File: src/rtl/cpu_cu_pkg.sv
// Shared types for the CPU control unit: FSM states, instruction classes, flag indices.
package cpu_cu_pkg;

  typedef enum logic [3:0] {
    ST_RST,
    ST_FETCH,
    ST_DECODE,
    ST_EXEC,
    ST_LDI,
    ST_LOAD,
    ST_STORE,
    ST_JUMP,
    ST_HALT,
    ST_ERR
  } state_t;

  typedef enum logic [2:0] {
    CLS_ALU   = 3'b000,
    CLS_LDI   = 3'b001,
    CLS_LOAD  = 3'b010,
    CLS_STORE = 3'b011,
    CLS_JMP   = 3'b100,
    CLS_JZ    = 3'b101,
    CLS_JC    = 3'b110,
    CLS_HALT  = 3'b111
  } cls_t;

  localparam int unsigned FLAG_N = 2;
  localparam int unsigned FLAG_Z = 1;
  localparam int unsigned FLAG_C = 0;

  // States that hold a memory request open until mem_rdy
  function automatic logic is_mem_state(input state_t s);
    return (s == ST_FETCH) || (s == ST_LDI) || (s == ST_LOAD) || (s == ST_STORE);
  endfunction

endpackage

File: src/rtl/cpu_cu_if.sv
// Control-unit bundle between the sequencer (master) and the execution unit / memory (slave).
interface cpu_cu_if;
  logic [15:0] ir;
  logic        n;
  logic        z;
  logic        c;
  logic        mem_rdy;
  logic        adr_sel;
  logic        s_sel;
  logic        pc_ld;
  logic        pc_inc;
  logic        reg_w_en;
  logic        ir_ld;
  logic        mem_r_en;
  logic        mem_w_en;
  logic        halted;
  logic        bus_err;
  logic [2:0]  flags;

  modport master (
    input  ir, n, z, c, mem_rdy,
    output adr_sel, s_sel, pc_ld, pc_inc, reg_w_en, ir_ld,
           mem_r_en, mem_w_en, halted, bus_err, flags
  );

  modport slave (
    output ir, n, z, c, mem_rdy,
    input  adr_sel, s_sel, pc_ld, pc_inc, reg_w_en, ir_ld,
           mem_r_en, mem_w_en, halted, bus_err, flags
  );
endinterface

File: src/rtl/cpu_cu_timeout.sv
// Memory wait counter: cleared on load, counts stalled cycles, flags when the limit is reached.
module cpu_cu_timeout #(
  parameter int unsigned MEM_TIMEOUT = 15,
  parameter int unsigned TO_W        = 8
) (
  input  logic clk,
  input  logic reset,
  input  logic i_load,
  input  logic i_count,
  output logic o_expired
);

  localparam logic [TO_W-1:0] LIMIT = TO_W'(MEM_TIMEOUT);

  logic [TO_W-1:0] r_cnt;

  always_ff @(posedge clk) begin
    if (!reset) begin
      r_cnt <= '0;
    end else if (i_load) begin
      r_cnt <= '0;
    end else if (i_count && (r_cnt != LIMIT)) begin
      r_cnt <= r_cnt + TO_W'(1);
    end
  end

  assign o_expired = (r_cnt == LIMIT);

endmodule

File: src/rtl/cpu_control_unit.sv
// Multi-cycle sequencer for the 16-bit CPU: fetch/decode/execute FSM with memory timeout.
module cpu_control_unit
  import cpu_cu_pkg::*;
#(
  parameter int unsigned MEM_TIMEOUT = 15,
  parameter int unsigned TO_W        = 8
) (
  input  logic          clk,
  input  logic          reset,
  cpu_cu_if.master      bus
);

  state_t     r_state;
  state_t     w_next;
  logic [2:0] r_flags;
  cls_t       w_cls;
  logic       w_load;
  logic       w_count;
  logic       w_expired;

  logic w_adr_sel, w_s_sel, w_pc_ld, w_pc_inc, w_reg_w_en, w_ir_ld;
  logic w_mem_r_en, w_mem_w_en, w_halted;

  assign w_cls = cls_t'(bus.ir[11:9]);

  // Counter restarts whenever a memory state is freshly entered
  assign w_load  = is_mem_state(w_next) && (w_next != r_state);
  assign w_count = is_mem_state(r_state) && !bus.mem_rdy;

  cpu_cu_timeout #(
    .MEM_TIMEOUT (MEM_TIMEOUT),
    .TO_W        (TO_W)
  ) u_timeout (
    .clk       (clk),
    .reset     (reset),
    .i_load    (w_load),
    .i_count   (w_count),
    .o_expired (w_expired)
  );

  always_ff @(posedge clk) begin
    if (!reset) begin
      r_state <= ST_RST;
      r_flags <= '0;
    end else begin
      r_state <= w_next;
      if (r_state == ST_EXEC) begin
        r_flags <= {bus.n, bus.z, bus.c};
      end
    end
  end

  always_comb begin
    w_next     = r_state;
    w_adr_sel  = 1'b0;
    w_s_sel    = 1'b0;
    w_pc_ld    = 1'b0;
    w_pc_inc   = 1'b0;
    w_reg_w_en = 1'b0;
    w_ir_ld    = 1'b0;
    w_mem_r_en = 1'b0;
    w_mem_w_en = 1'b0;
    w_halted   = 1'b0;

    case (r_state)
      ST_RST: w_next = ST_FETCH;

      ST_FETCH: begin
        w_mem_r_en = 1'b1;
        if (bus.mem_rdy) begin
          w_ir_ld  = 1'b1;
          w_pc_inc = 1'b1;
          w_next   = ST_DECODE;
        end else if (w_expired) begin
          w_next = ST_ERR;
        end
      end

      ST_DECODE: begin
        case (w_cls)
          CLS_ALU:   w_next = ST_EXEC;
          CLS_LDI:   w_next = ST_LDI;
          CLS_LOAD:  w_next = ST_LOAD;
          CLS_STORE: w_next = ST_STORE;
          CLS_JMP,
          CLS_JZ,
          CLS_JC:    w_next = ST_JUMP;
          CLS_HALT:  w_next = ST_HALT;
        endcase
      end

      ST_EXEC: begin
        w_reg_w_en = 1'b1;
        w_next     = ST_FETCH;
      end

      ST_LDI: begin
        w_s_sel    = 1'b1;
        w_mem_r_en = 1'b1;
        if (bus.mem_rdy) begin
          w_reg_w_en = 1'b1;
          w_pc_inc   = 1'b1;
          w_next     = ST_FETCH;
        end else if (w_expired) begin
          w_next = ST_ERR;
        end
      end

      ST_LOAD: begin
        w_adr_sel  = 1'b1;
        w_s_sel    = 1'b1;
        w_mem_r_en = 1'b1;
        if (bus.mem_rdy) begin
          w_reg_w_en = 1'b1;
          w_next     = ST_FETCH;
        end else if (w_expired) begin
          w_next = ST_ERR;
        end
      end

      ST_STORE: begin
        w_adr_sel  = 1'b1;
        w_mem_w_en = 1'b1;
        if (bus.mem_rdy) begin
          w_next = ST_FETCH;
        end else if (w_expired) begin
          w_next = ST_ERR;
        end
      end

      ST_JUMP: begin
        case (w_cls)
          CLS_JMP: w_pc_ld = 1'b1;
          CLS_JZ:  w_pc_ld = r_flags[FLAG_Z];
          CLS_JC:  w_pc_ld = r_flags[FLAG_C];
          default: w_pc_ld = 1'b0;
        endcase
        w_next = ST_FETCH;
      end

      ST_HALT: w_halted = 1'b1;

      ST_ERR:  w_halted = 1'b1;

      default: w_next = ST_RST;
    endcase
  end

  assign bus.adr_sel  = w_adr_sel;
  assign bus.s_sel    = w_s_sel;
  assign bus.pc_ld    = w_pc_ld;
  assign bus.pc_inc   = w_pc_inc;
  assign bus.reg_w_en = w_reg_w_en;
  assign bus.ir_ld    = w_ir_ld;
  assign bus.mem_r_en = w_mem_r_en;
  assign bus.mem_w_en = w_mem_w_en;
  assign bus.halted   = w_halted;
  assign bus.bus_err  = (r_state == ST_ERR);
  assign bus.flags    = r_flags;

endmodule
File: src/flat_wrapper.sv
// flat-port wrapper written by rule: the top's interface ports become plain ports
module cpu_control_unit_flat import cpu_cu_pkg::*;
#(
  parameter int unsigned MEM_TIMEOUT = 15,
  parameter int unsigned TO_W        = 8
)
  (clk, reset, bus_ir, bus_n, bus_z, bus_c, bus_mem_rdy, bus_adr_sel, bus_s_sel, bus_pc_ld, bus_pc_inc, bus_reg_w_en, bus_ir_ld, bus_mem_r_en, bus_mem_w_en, bus_halted, bus_bus_err, bus_flags);
  cpu_cu_if bus_i ();
  input  logic clk;
  input  logic reset;
  input wire logic [$bits(bus_i.ir)-1:0] bus_ir;
  input wire logic [$bits(bus_i.n)-1:0] bus_n;
  input wire logic [$bits(bus_i.z)-1:0] bus_z;
  input wire logic [$bits(bus_i.c)-1:0] bus_c;
  input wire logic [$bits(bus_i.mem_rdy)-1:0] bus_mem_rdy;
  output wire logic [$bits(bus_i.adr_sel)-1:0] bus_adr_sel;
  output wire logic [$bits(bus_i.s_sel)-1:0] bus_s_sel;
  output wire logic [$bits(bus_i.pc_ld)-1:0] bus_pc_ld;
  output wire logic [$bits(bus_i.pc_inc)-1:0] bus_pc_inc;
  output wire logic [$bits(bus_i.reg_w_en)-1:0] bus_reg_w_en;
  output wire logic [$bits(bus_i.ir_ld)-1:0] bus_ir_ld;
  output wire logic [$bits(bus_i.mem_r_en)-1:0] bus_mem_r_en;
  output wire logic [$bits(bus_i.mem_w_en)-1:0] bus_mem_w_en;
  output wire logic [$bits(bus_i.halted)-1:0] bus_halted;
  output wire logic [$bits(bus_i.bus_err)-1:0] bus_bus_err;
  output wire logic [$bits(bus_i.flags)-1:0] bus_flags;
  assign bus_i.ir = bus_ir;
  assign bus_i.n = bus_n;
  assign bus_i.z = bus_z;
  assign bus_i.c = bus_c;
  assign bus_i.mem_rdy = bus_mem_rdy;
  assign bus_adr_sel = bus_i.adr_sel;
  assign bus_s_sel = bus_i.s_sel;
  assign bus_pc_ld = bus_i.pc_ld;
  assign bus_pc_inc = bus_i.pc_inc;
  assign bus_reg_w_en = bus_i.reg_w_en;
  assign bus_ir_ld = bus_i.ir_ld;
  assign bus_mem_r_en = bus_i.mem_r_en;
  assign bus_mem_w_en = bus_i.mem_w_en;
  assign bus_halted = bus_i.halted;
  assign bus_bus_err = bus_i.bus_err;
  assign bus_flags = bus_i.flags;
  cpu_control_unit #(.MEM_TIMEOUT(MEM_TIMEOUT), .TO_W(TO_W)) u_core (.clk(clk), .reset(reset), .bus(bus_i));
endmodule
File: config.mk
export PLATFORM = ihp-sg13g2
export DESIGN_NAME = cpu_control_unit_flat
export DESIGN_NICKNAME = d
export VERILOG_FILES = /design/src/rtl/cpu_cu_pkg.sv /design/src/rtl/cpu_cu_if.sv /design/src/rtl/cpu_cu_timeout.sv /design/src/rtl/cpu_control_unit.sv /design/src/flat_wrapper.sv
export SDC_FILE = /design/constraint.sdc
export NUM_CORES = 1
export LEC_CHECK = 0
export BUFFER_PORTS_ARGS = -buffer_cell sg13g2_buf_1
export CAP_MARGIN = 20
export CORE_MARGIN = 17
export CORE_UTILIZATION = 40
export DETAILED_ROUTE_END_ITERATION = 12
export SYNTH_ARGS = -nofsm -noshare
export SYNTH_HDL_FRONTEND = slang
export SYNTH_SLANG_ARGS = --single-unit
File: constraint.sdc
create_clock -name clk -period 1.6 [get_ports clk]
set_clock_uncertainty 0.05 [all_clocks]
set_input_delay 0.08 -clock clk [delete_from_list [all_inputs] [get_ports clk]]
set_output_delay 0.08 -clock clk [all_outputs]
set_load 0.005 [all_outputs]
==> results by group, run 1 <==
Setup path
  • Slowest stage cell, crit path: dfrbpq_2
  • Launching element type of the critical path: flop
  • Endpoint of the most critical register-to-register path: u_core.u_timeout.r_cnt[3]
  • Start of the worst register-to-register path: u_core.r_state[1]
  • Worst path required time: 1.60 ns
  • Worst Path Arrival: 1.47 ns
  • Largest incremental delay on the critical path: 0.23 ns
  • Kind of cell adding the most delay to the critical path: simple AND/OR/NAND/NOR gates
  • Cell Chain, Critical Path: buf_8, a21oi_1, nor2b_1, nand2_1, a221oi_1, o21ai_1, buf_1, nor3_1
  • Highest fanout seen on the critical path: 8
  • Type of the worst setup path: flop to flop
  • Bufs and invs on worst path: 2
  • Setup slack of the worst register-to-register path: 0.12 ns
  • Depth of the worst register-to-register path: 8
  • Endpoint type of the worst setup path: flop

Power and ir drop
  • Share of power burned in registers: 65.5%
  • Static Leakage: 140 nW
  • Maximum VDD drop: 2.44 mV
  • Power Dens Cells: 357 nW/um^2
  • Fraction of power spent switching nets: 20.9%
  • Relative contribution of combinational cells to total power: 16.0%
  • Clock power share: 18.5%
  • Design internal power: 0.640 mW
  • Sw power: 0.169 mW

Worst hold path
  • Start point of the worst hold path: reset
  • Cell depth of the worst hold path: 2
  • Endpoint of the worst hold path: u_core.bus.flags[1]
  • Worst min-delay path class: input pin to flop

STA
  • Hold Worst Slack: 0.0602 ns
  • Max-fanout violation count: 0
  • Max_slew headroom: 89.2%
  • Slew @ Worst Pin: 0.270 ns
  • Number of endpoints failing setup at the final stage: 0
  • Final period demand of the worst path: 1.48 ns
  • Period Utilization, post-route: 92.2%
  • Achievable frequency: 678 MHz
  • Max Slew Vio Count: 0
  • Final Hold Violating Endpoints: 0

Global routing
  • Global router's overall resource usage: 5.58%
  • Number of global-route vias before repair: 1077
  • Gr ovfl total: 0
  • Maximum number of pins on one net before global-route repair: 9
  • Antenna violations before repair: 0
  • First-pass GRT wire length: 6560 um

Clock tree
  • CTS H-tree depth: 2
  • Root buffer cell: buf_2
  • Clk slew on worst S/H paths: 0.05 ns
  • Number of buffers created by CTS: 5
  • Clock tree from TritonCTS: done
  • Max clock buf depth: 2
  • Post-CTS setup buffer count: 0
  • Sinks on Clock Net: 15
  • Clock latency on the worst-skew pair: 0.19 ns

Finish
  • Area taken by flip-flops and latches: 738 sq um
  • Area Growth Syn to Fin: 17.5%
  • Most common cell after layout, fill and taps aside: buf_1
  • Diode insertion count for antenna repair: 0
  • Layout filler cell count: 280
  • Area used by multi-input combinational logic: 1070 sq um
  • Share of final-layout standard cells stronger than drive strength 1: 6.18%
  • Non-filler cells, final: 178
  • Total number of nets in the final design: 201
  • Most used cells in the layout excluding fill and tap cells: 26 x buf_1, 18 x nor2_1, 15 x tiehi

Synth
  • Count of yosys warnings during synthesis: 1
  • Cell Area, Synth: 1930 sq um
  • Mapped Avg Cell Area: 14.3 sq um
  • Cell count after synthesis: 135
  • Sequential fraction of the synthesis area: 38.1%
  • Number of different library cells in the post-synthesis netlist: 27
  • Number of synthesized register bits: 15

Outcome
  • Run status: completed

Die
  • Die boundary width: 103 um
  • Tapcells: 0
  • Core Footprint: 4440 sq um
  • Die area: 10700 sq um
  • Initial Utilization: 43.4%
  • Die Y-Extent: 103 um
  • Number of rows in the core area: 17
  • I/O pin count: 35

Placement
  • Instance count after placement with tap cells included: 172
  • Routability Congestion: 0.442
  • Post-detailed-placement half-perimeter wirelength: 3120 um
  • IO buf count: 21

Drt
  • Vias after detailed routing: 1090
  • First drt pass iteration count: 4
  • DRC violation total after the first TritonRoute iteration: 178
  • Routed wire per std cell: 22.4 um
  • Residual DRC: 0
  • Average vias per placed instance: 6.12
  • Post-route antenna net violation count: 0
  • Routed wire length: 3990 um

Flow run
  • Max-Cap Viols: 0
## what timing repair did
item                                    CTS  global route
endpoints found under the setup margin    0             8
gates resized for setup                   0             5
hold buffers                              0             0
hold endpoints to repair                  0             0
## stage by stage
stage	worst slack (ns)	util, %	power (mW)	area [sq um]	TNS [ns]
finish	0.125	51.0	0.809	2270	0
global route	-0.00273	51.0	0.850	2270	-0.00273
CTS	0.0512	50.5	0.806	2240	0
detailed placement	0.0705	49.4	0.657	2190	0
global placement	0.146	49.4	0.652	2190	0
floorplan	0.380	-	0.616	2030	0
## worst register-to-register path: cells and delay by family (launching register included)
kind                   cells  stage delay (ns)
buffers and inverters      2             0.26
AOI/OAI and AO/OA          3             0.37
DFF                        1             0.23
and+or+nand+nor            3             0.42
## synthesized netlist by cell type, drive strengths merged
cell / number / share of area [%]
mux2: 4 / 3.8
nor2b: 1 / 0.47
a21oi: 6 / 2.8
and2: 4 / 1.9
xnor2: 3 / 2.3
nor2: 18 / 6.8
or4: 1 / 0.75
xor2: 5 / 3.8
inv: 8 / 2.3
o21ai: 5 / 2.4
tiehi: 1 / 0.38
nand2b: 9 / 4.2
dfrbpq: 15 / 38
nor3: 12 / 5.6
nand4: 4 / 2.3
buf: 6 / 4.1
a221oi: 5 / 3.8
a22oi: 1 / 0.56
nand2: 7 / 2.6
nand3: 5 / 2.4
and4: 2 / 1.5
or2: 4 / 1.9
and3: 1 / 0.66
nor4: 5 / 2.8
nand3b: 3 / 2.0
## state kept, by name, summed over array words and instances (netlist names)
signal / count
u_core.bus.flags: 3
u_core.r_state: 4
u_core.u_timeout.r_cnt: 8
## worst max-delay path by stage
| stage | startpoint | endpoint | slack, ns | cells past startpoint |
|---|---|---|---|---|
| after floorplan | u_core.u_timeout.r_cnt[4] | u_core.u_timeout.r_cnt[0] | 0.38 | 7 |
| after global placement | u_core.r_state[1] | u_core.u_timeout.r_cnt[3] | 0.15 | 8 |
| after detailed placement | u_core.r_state[1] | u_core.u_timeout.r_cnt[3] | 0.07 | 8 |
| after CTS | u_core.r_state[1] | u_core.u_timeout.r_cnt[3] | 0.05 | 8 |
| after global routing | u_core.r_state[1] | u_core.u_timeout.r_cnt[3] | -0.003 | 8 |
| final | u_core.r_state[1] | u_core.u_timeout.r_cnt[3] | 0.12 | 8 |
## power by group through the flow
stage	clock, mW	combinational (mW)	sequential (mW)
after global routing	0.173	0.147	0.530
after floorplan	0	0.0855	0.531
after detailed placement	0	0.121	0.535
after global placement	0	0.117	0.535
final	0.150	0.129	0.530
after CTS	0.156	0.123	0.528
## routing by layer
layer / vias to the layer above / track usage, % / wire, um
Metal1: 556 / - / -
Metal2: 486 / 15.1 / 2080
Metal3: 48 / 8.05 / 1680
Metal4: 0 / 0.181 / 229
Metal5: - / 0 / 0
## kinds of logic after synthesis
group                  after synthesis  share of synthesized area [%]
XOR/XNOR                             8                           6.02
multiplexers                         4                           3.76
AND/OR/NAND/NOR                     76                           35.8
flip-flops                          15                           38.1
AO/OA/AOI/OAI                       17                           9.50
other                                1                          0.376
buffers and inverters               14                           6.40
## cell type report
type                       count  area share, %
clock buffer                   5           2.00
multi-input combinational    105           47.4
clock inverter                 1          0.240
inverter                       8           1.92
sequential                    15           32.6
timing repair buffer          29           11.0
tie                           15           4.80
(Power assumes the default switching activity.)
==> inputs of run 2 (changes only) <==
Settings changed: GPL_TIMING_DRIVEN set to 0.
==> run 2 against run 1 <==
  * Flip-flop and latch count stayed put
  * Sequential share of layout area fell by 0.52 points
  * Non-clock buffer count increased by 5
  * Maximum frequency decreased by 1.3%
  * Clock power is essentially flat
  * Combinational power about the same
  * Final cell count is 2.8% higher
  * Sequential power shrank 0.8%
  * Setup slack lost 0.019 ns
  * First-iteration DRC count shrank 39%
  * Critical endpoint is now u_core.u_timeout.r_cnt[1]
  * Largest power group unchanged
  * Highest routed layer is now Metal5
==> results by group, run 2 (synthesized netlist as in run 1, its figures left out) <==
Global routing
  • Maximum number of pins on one net before global-route repair: 9 (unchanged)
  • Number of global-route vias before repair: 1119 (+3.9%)
  • First-pass GRT wire length: 6490 um (-0.99%)
  • Global router's overall resource usage: 5.51% (-0.078 points)
  • Antenna violations before repair: 0 (unchanged)
  • Gr ovfl total: 0 (unchanged)

STA
  • Setup repair after global routing missed its margin: false
  • Final period demand of the worst path: 1.49 ns (+0.0192 ns)
  • Number of endpoints failing setup at the final stage: 0 (unchanged)
  • Post-route setup TNS: 0 ns (unchanged)
  • Slew @ Worst Pin: 0.269 ns (-0.00126 ns)
  • Max Slew Vio Count: 0 (unchanged)
  • Max-fanout violation count: 0 (unchanged)
  • Achievable frequency: 669 MHz (-1.3%)
  • Final Hold Violating Endpoints: 0 (unchanged)
  • Period Utilization, post-route: 93.4% (+1.2 points)
  • Max_slew headroom: 89.3% (about the same)

Outcome
  • Run status: completed

Power and ir drop
  • Power Dens Cells: 351 nW/um^2 (-1.7%)
  • Static Leakage: 142 nW (+1.1%)
  • Tot Pwr: 0.805 mW (-0.55%)
  • Maximum VDD drop: 2.94 mV (+20%)

Setup path
  • Endpoint type of the worst setup path: flop
  • Cell Chain, Critical Path: buf_8, buf_1, nand2b_1, or2_1, inv_1, a221oi_1, nand2b_1, a221oi_1, buf_2, nor3_1
  • Worst path required time: 1.62 ns (+0.02 ns)
  • Type of the worst setup path: flop to flop
  • Slowest stage cell, crit path: dfrbpq_1
  • Bufs and invs on worst path: 4 (+2)
  • Kind of cell adding the most delay to the critical path: buffers and inverters
  • Launching element type of the critical path: flop
  • Highest fanout seen on the critical path: 8 (unchanged)
  • Worst Path Arrival: 1.51 ns (+0.04 ns)
  • Largest incremental delay on the critical path: 0.19 ns (-0.04 ns)

Finish
  • Largest register FFs: 8 (unchanged)
  • Share of final-layout standard cells stronger than drive strength 1: 7.10% (+0.92 points)
  • Area Growth Syn to Fin: 18.8%
  • Most used cells in the layout excluding fill and tap cells: 27 x buf_1, 18 x nor2_1, 15 x dfrbpq_1, 15 x tiehi, 12 x nor3_1
  • Diode insertion count for antenna repair: 0 (unchanged)
  • Most common cell after layout, fill and taps aside: buf_1
  • Total number of nets in the final design: 206 (+2.5%)
  • Register bank with the most flops: u_core.u_timeout.r_cnt

Drt
  • First drt pass iteration count: 4 (unchanged)
  • Routed wire length: 3910 um (-2.2%)
  • Metal4 layer wire length in the routed design: 183 um (-20%)
  • Average vias per placed instance: 5.97 (-2.5%)
  • Residual DRC: 0 (unchanged)
  • Post-route antenna net violation count: 0 (unchanged)
  • Routed wire per std cell: 21.3 um (-4.9%)
  • Detailed-routing wirelength on Metal2: 1980 um (-5.0%)
  • Metal3 routed wirelength: 1740 um (+3.4%)
  • Vias after detailed routing: 1093 (+0.28%)
  • DRC violation total after the first TritonRoute iteration: 109 (-39%)

Placement
  • Routability Congestion: 0.471 (+6.7%)
  • IO buf count: 21 (unchanged)
  • Post-detailed-placement half-perimeter wirelength: 3160 um (+1.5%)

Worst hold path
  • Worst min-delay path class: input pin to flop

Clock tree
  • CTS H-tree depth: 2 (unchanged)
  • Sinks on Clock Net: 15 (unchanged)
  • Number of buffers created by CTS: 5 (unchanged)
  • Max clock buf depth: 2 (unchanged)
  • Clk slew on worst S/H paths: 0.05 ns (about the same)
  • Clock tree from TritonCTS: done
  • Clock latency on the worst-skew pair: 0.18 ns (about the same)
  • Root buffer cell: buf_2

Flow run
  • Max-Cap Viols: 0 (unchanged)

Die
  • Core Footprint: 4440 sq um (unchanged)
  • Die Y-Extent: 103 um (unchanged)
  • Initial Utilization: 43.4% (unchanged)
  • Die area: 10700 sq um (unchanged)
  • Number of rows in the core area: 17 (unchanged)
  • I/O pin count: 35 (unchanged)
  • Die boundary width: 103 um (unchanged)
  • Tapcells: 0 (unchanged)
[run 2: power by group]
group | switching, mW | total (mW) | internal (mW)
Clock | 0.0842 | 0.148 | 0.0635
Combinational | 0.0760 | 0.130 | 0.0543
Sequential | 0.00805 | 0.526 | 0.518
Total | 0.168 | 0.805 | 0.636
[run 2: layout make-up]
cell class	instances	area, sq um
Clock buffer	5	45.4
Tie cell	15	109
Multi-Input combinational cell	105	1070
Inverter	8	43.5
Clock inverter	1	5.44
Buffer	6	79.8
Fill cell	266	2150
Timing Repair Buffer	28	205
Sequential cell	15	735
[run 2: timing repair]
item,in CTS,in global routing
setup buffers,0,3
gates resized for setup,0,2
hold buffers,0,0
setup endpoints to repair,0,8
[run 2: layer usage]
| layer | part of all wire (%) | track usage, % |
|---|---|---|
| Metal3 | 45 | 8.32 |
| Metal5 | 0.13 | 0 |
| Metal2 | 51 | 14.1 |
| Metal4 | 4.7 | 0.454 |
[run 2: final timing paths]
| path | start | end | slack (ns) | cells after the start |
|---|---|---|---|---|
| worst min-delay path | reset | u_core.bus.flags[2] | 0.07 | 2 |
| worst max-delay path | u_core.r_state[2] | u_core.u_timeout.r_cnt[1] | 0.11 | 10 |
| worst min register to register | u_core.u_timeout.r_cnt[3] | u_core.u_timeout.r_cnt[3] | 0.30 | 2 |
| worst max register to register | u_core.r_state[2] | u_core.u_timeout.r_cnt[1] | 0.11 | 10 |
[run 2: worst register-to-register path, stage by stage, from the launching register on]
cell and delay (ns):
dfrbpq_1 0.19, buf_8 0.08, buf_1 0.15, nand2b_1 0.15, or2_1 0.12, inv_1 0.06
a221oi_1 0.14, nand2b_1 0.09, a221oi_1 0.15, buf_2 0.16, nor3_1 0.06
[run 2: through the flow]
step / cell area, sq um / instances / setup WS [ns] / hold WS (ns) / util (%)
CTS: 2260 / 180 / 0.0770 / 0.0593 / 50.9
global route: 2290 / 183 / 0.00373 / 0.0600 / 51.6
detailed placement: 2210 / 174 / 0.0901 / 0.265 / 49.8
finish: 2290 / 183 / 0.106 / 0.0693 / 51.6
floorplan: 2030 / 149 / 0.380 / 0.117 / -
global placement: 2180 / 170 / 0.228 / 0.256 / 49.1
==> inputs of run 3 (changes only) <==
Settings changed: ABC_AREA set to 1, PLACE_DENSITY set to 0.65.
==> run 3 against run 2 <==
  * Setup slack better by 0.069 ns
  * Via count is 8.5% lower
  * Design area shrank 2.6%
  * Maximum frequency grew 4.8%
  * Sequential share of layout area is 0.86 points higher
  * Critical path type unchanged
  * Largest power group unchanged
==> results by group, run 3 <==
Outcome
  • Run status: completed

Synth
  • Sequential fraction of the synthesis area: 38.1% (about the same)
  • Leading area contributor after synthesis: dfrbpq_1
  • Yosys top cell area share: 38.1% (about the same)
  • Number of synthesized register bits: 15 (unchanged)
  • Most used flip-flop cell after synthesis: dfrbpq_1
  • Number of different library cells in the post-synthesis netlist: 22 (-19%)
  • Most numerous cell types in the synthesized netlist: 34 x nand2_1, 21 x inv_1, 15 x dfrbpq_1, 15 x nor2_1
  • Cell Area, Synth: 1930 sq um (about the same)
  • Count of yosys warnings during synthesis: 1 (unchanged)
  • Cell count after synthesis: 155 (+15%)
  • Count leader, synth: nand2_1
  • Mapped Avg Cell Area: 12.4 sq um (-13%)
  • Biggest area contributors in the synthesized netlist: dfrbpq_1 38%, nand2_1 13%, inv_1 5.9%

Clock tree
  • Post-CTS setup buffer count: 0 (unchanged)
  • Max clock buf depth: 2 (unchanged)
  • Clock tree from TritonCTS: done
  • Number of hold buffers added after cts: 0 (unchanged)
  • Sinks on Clock Net: 15 (unchanged)
  • Number of buffers created by CTS: 5 (unchanged)
  • Root buffer cell: buf_2
  • # resized after CTS: 0 (unchanged)
  • Clk slew on worst S/H paths: 0.05 ns (about the same)
  • Clock latency on the worst-skew pair: 0.19 ns (about the same)
  • CTS H-tree depth: 2 (unchanged)

Drt
  • Residual DRC: 0 (unchanged)
  • First drt pass iteration count: 4 (unchanged)
  • Average vias per placed instance: 5.10 (-15%)
  • Routed wire per std cell: 16.9 um (-21%)
  • Routed wire length: 3320 um (-15%)
  • Vias after detailed routing: 1000 (-8.5%)
  • DRC violation total after the first TritonRoute iteration: 45 (-59%)
  • Post-route antenna net violation count: 0 (unchanged)

Power and ir drop
  • Power Dens Cells: 370 nW/um^2 (+5.3%)
  • Static Leakage: 140 nW (-0.99%)
  • Maximum VDD drop: 3.38 mV (+15%)

Setup path
  • Endpoint of the most critical register-to-register path: u_core.u_timeout.r_cnt[6]
  • Type of the worst setup path: flop to flop
  • Endpoint type of the worst setup path: flop
  • Setup slack of the worst register-to-register path: 0.17 ns (+0.07 ns)
  • Depth of the worst register-to-register path: 10 (unchanged)
  • Launching element type of the critical path: flop
  • Highest fanout seen on the critical path: 7 (-1)
  • Start of the worst register-to-register path: u_core.r_state[0]
  • Worst Path Arrival: 1.44 ns (-0.07 ns)
  • Worst path required time: 1.62 ns (about the same)

STA
  • Achievable frequency: 702 MHz (+4.8%)
  • Max_slew headroom: 92.5% (+3.2 points)
  • Final Hold Violating Endpoints: 0 (unchanged)
  • Slew @ Worst Pin: 0.188 ns (-0.0808 ns)
  • Number of endpoints failing setup at the final stage: 0 (unchanged)
  • Final period demand of the worst path: 1.43 ns (-0.0690 ns)
  • Hold Worst Slack: 0.0417 ns (-0.0276 ns)
  • Max-fanout violation count: 0 (unchanged)
  • Max Slew Vio Count: 0 (unchanged)
  • Post-route setup TNS: 0 ns (unchanged)
  • Setup repair after global routing missed its margin: false
  • Period Utilization, post-route: 89.1% (-4.3 points)

Placement
  • Post-detailed-placement half-perimeter wirelength: 2780 um (-12%)
  • IO buf count: 21 (unchanged)
  • Routability Congestion: 0.436 (-7.6%)

Finish
  • Share of final-layout standard cells stronger than drive strength 1: 12.8% (+5.7 points)
  • Diode insertion count for antenna repair: 0 (unchanged)
  • Register bank with the most flops: u_core.u_timeout.r_cnt
  • Most used cells in the layout excluding fill and tap cells: 34 x nand2_1, 22 x inv_1, 21 x buf_1
  • Total number of nets in the final design: 219 (+6.3%)
  • Largest register FFs: 8 (unchanged)
  • Most common cell after layout, fill and taps aside: nand2_1
  • Layout filler cell count: 295 (+11%)
  • Area Growth Syn to Fin: 15.8%

Global routing
  • Metal3 capacity usage during global routing: 6.49% (-1.8 points)
  • First-pass GRT wire length: 5670 um (-13%)
  • Most used routing layer in global routing: Metal2
  • Number of global-route vias before repair: 1010 (-9.7%)
  • Metal4 global-route usage: 0% (-0.45 points)
  • Gr ovfl total: 0 (unchanged)
  • Metal2 demand-to-capacity share in global routing: 13.8% (-0.23 points)
  • Antenna violations before repair: 0 (unchanged)
  • Global router's overall resource usage: 4.84% (-0.67 points)
  • Maximum number of pins on one net before global-route repair: 9 (unchanged)

Die
  • I/O pin count: 35 (unchanged)
  • Initial Utilization: 43.4% (about the same)
  • Tapcells: 0 (unchanged)
  • Die boundary width: 103 um (about the same)
  • Die area: 10700 sq um (about the same)
  • Core Footprint: 4440 sq um (unchanged)
  • Number of rows in the core area: 17 (unchanged)
  • Die Y-Extent: 103 um (about the same)

Worst hold path
  • Worst min-delay path class: input pin to flop
  • Endpoint of the worst hold path: u_core.bus.flags[1]
  • Start point of the worst hold path: bus_z
  • Cell depth of the worst hold path: 3 (+1)

Flow run
  • Max-Cap Viols: 0 (unchanged)
[run 3: cell types whose count changed in the layout (fill, tap and decap cells not counted), moves of 7 or more]
cell      before  now
nand2b_1       8    1
nor3_1        12    0
nand2_2        0    8
nand2_1        7   34
inv_1          9   22
nor2b_1        1    9
[run 3: cell type report]
class                           instances  area, sq um  share of cell area [%]
Inverter                               25          151                    6.75
Clock inverter                          1         5.44                   0.244
Multi-Input combinational cell        114         1030                    46.3
Clock buffer                            5         45.4                    2.03
Timing Repair Buffer                   21          152                    6.83
Sequential cell                        15          735                    32.9
Tie cell                               15          109                    4.88
[run 3: power breakdown]
part	internal, mW	switching (mW)
clock	0.0633	0.0805
sequential	0.525	0.0116
combinational	0.0539	0.0905
[run 3: cell families (layout without fill, tap and decap cells)]
group	count (synthesis)	count (layout)	synth area share [%]
compound gates	19	19	9.13
xor+xnor	6	6	4.52
buf+inv	25	52	7.82
flops	15	15	38.1
other cells	1	15	0.377
simple gates	89	89	40.0
[run 3: stage by stage]
stage	worst slack (ns)	instance area, sq um	total power [mW]	instances	util [%]
CTS	0.171	2230	0.831	196	50.2
finish	0.175	2230	0.825	196	50.2
floorplan	0.360	2030	0.647	169	-
detailed placement	0.190	2180	0.687	190	49.1
global placement	0.223	2180	0.685	190	49.1
global route	0.0267	2230	0.869	196	50.2
[run 3: how the worst max path moves through the flow]
| stage | from | to | slack (ns) | depth (start not counted) |
|---|---|---|---|---|
| after floorplan | u_core.r_state[0] | u_core.u_timeout.r_cnt[6] | 0.36 | 10 |
| after global placement | u_core.r_state[0] | u_core.u_timeout.r_cnt[6] | 0.22 | 10 |
| after detailed placement | u_core.r_state[0] | u_core.u_timeout.r_cnt[6] | 0.19 | 10 |
| after CTS | u_core.r_state[0] | u_core.u_timeout.r_cnt[6] | 0.17 | 10 |
| after global routing | u_core.r_state[0] | u_core.u_timeout.r_cnt[1] | 0.03 | 11 |
| final | u_core.r_state[0] | u_core.u_timeout.r_cnt[6] | 0.17 | 10 |
[run 3: critical path, stage by stage, from the launching register on]
cell      delay [ns]
dfrbpq_1        0.27
nand2_2         0.11
nor2_2          0.09
nand2_2         0.07
nand2_2         0.05
nand2_2         0.09
nor3_2          0.14
nand2_2         0.10
nor3_2          0.10
xnor2_1         0.11
nor2b_2         0.11
[run 3: routing by layer]
metal	wire length [um]	vias up
Metal5	0	-
Metal3	1300	17
Metal1	-	563
Metal2	1960	420
Metal4	50	0
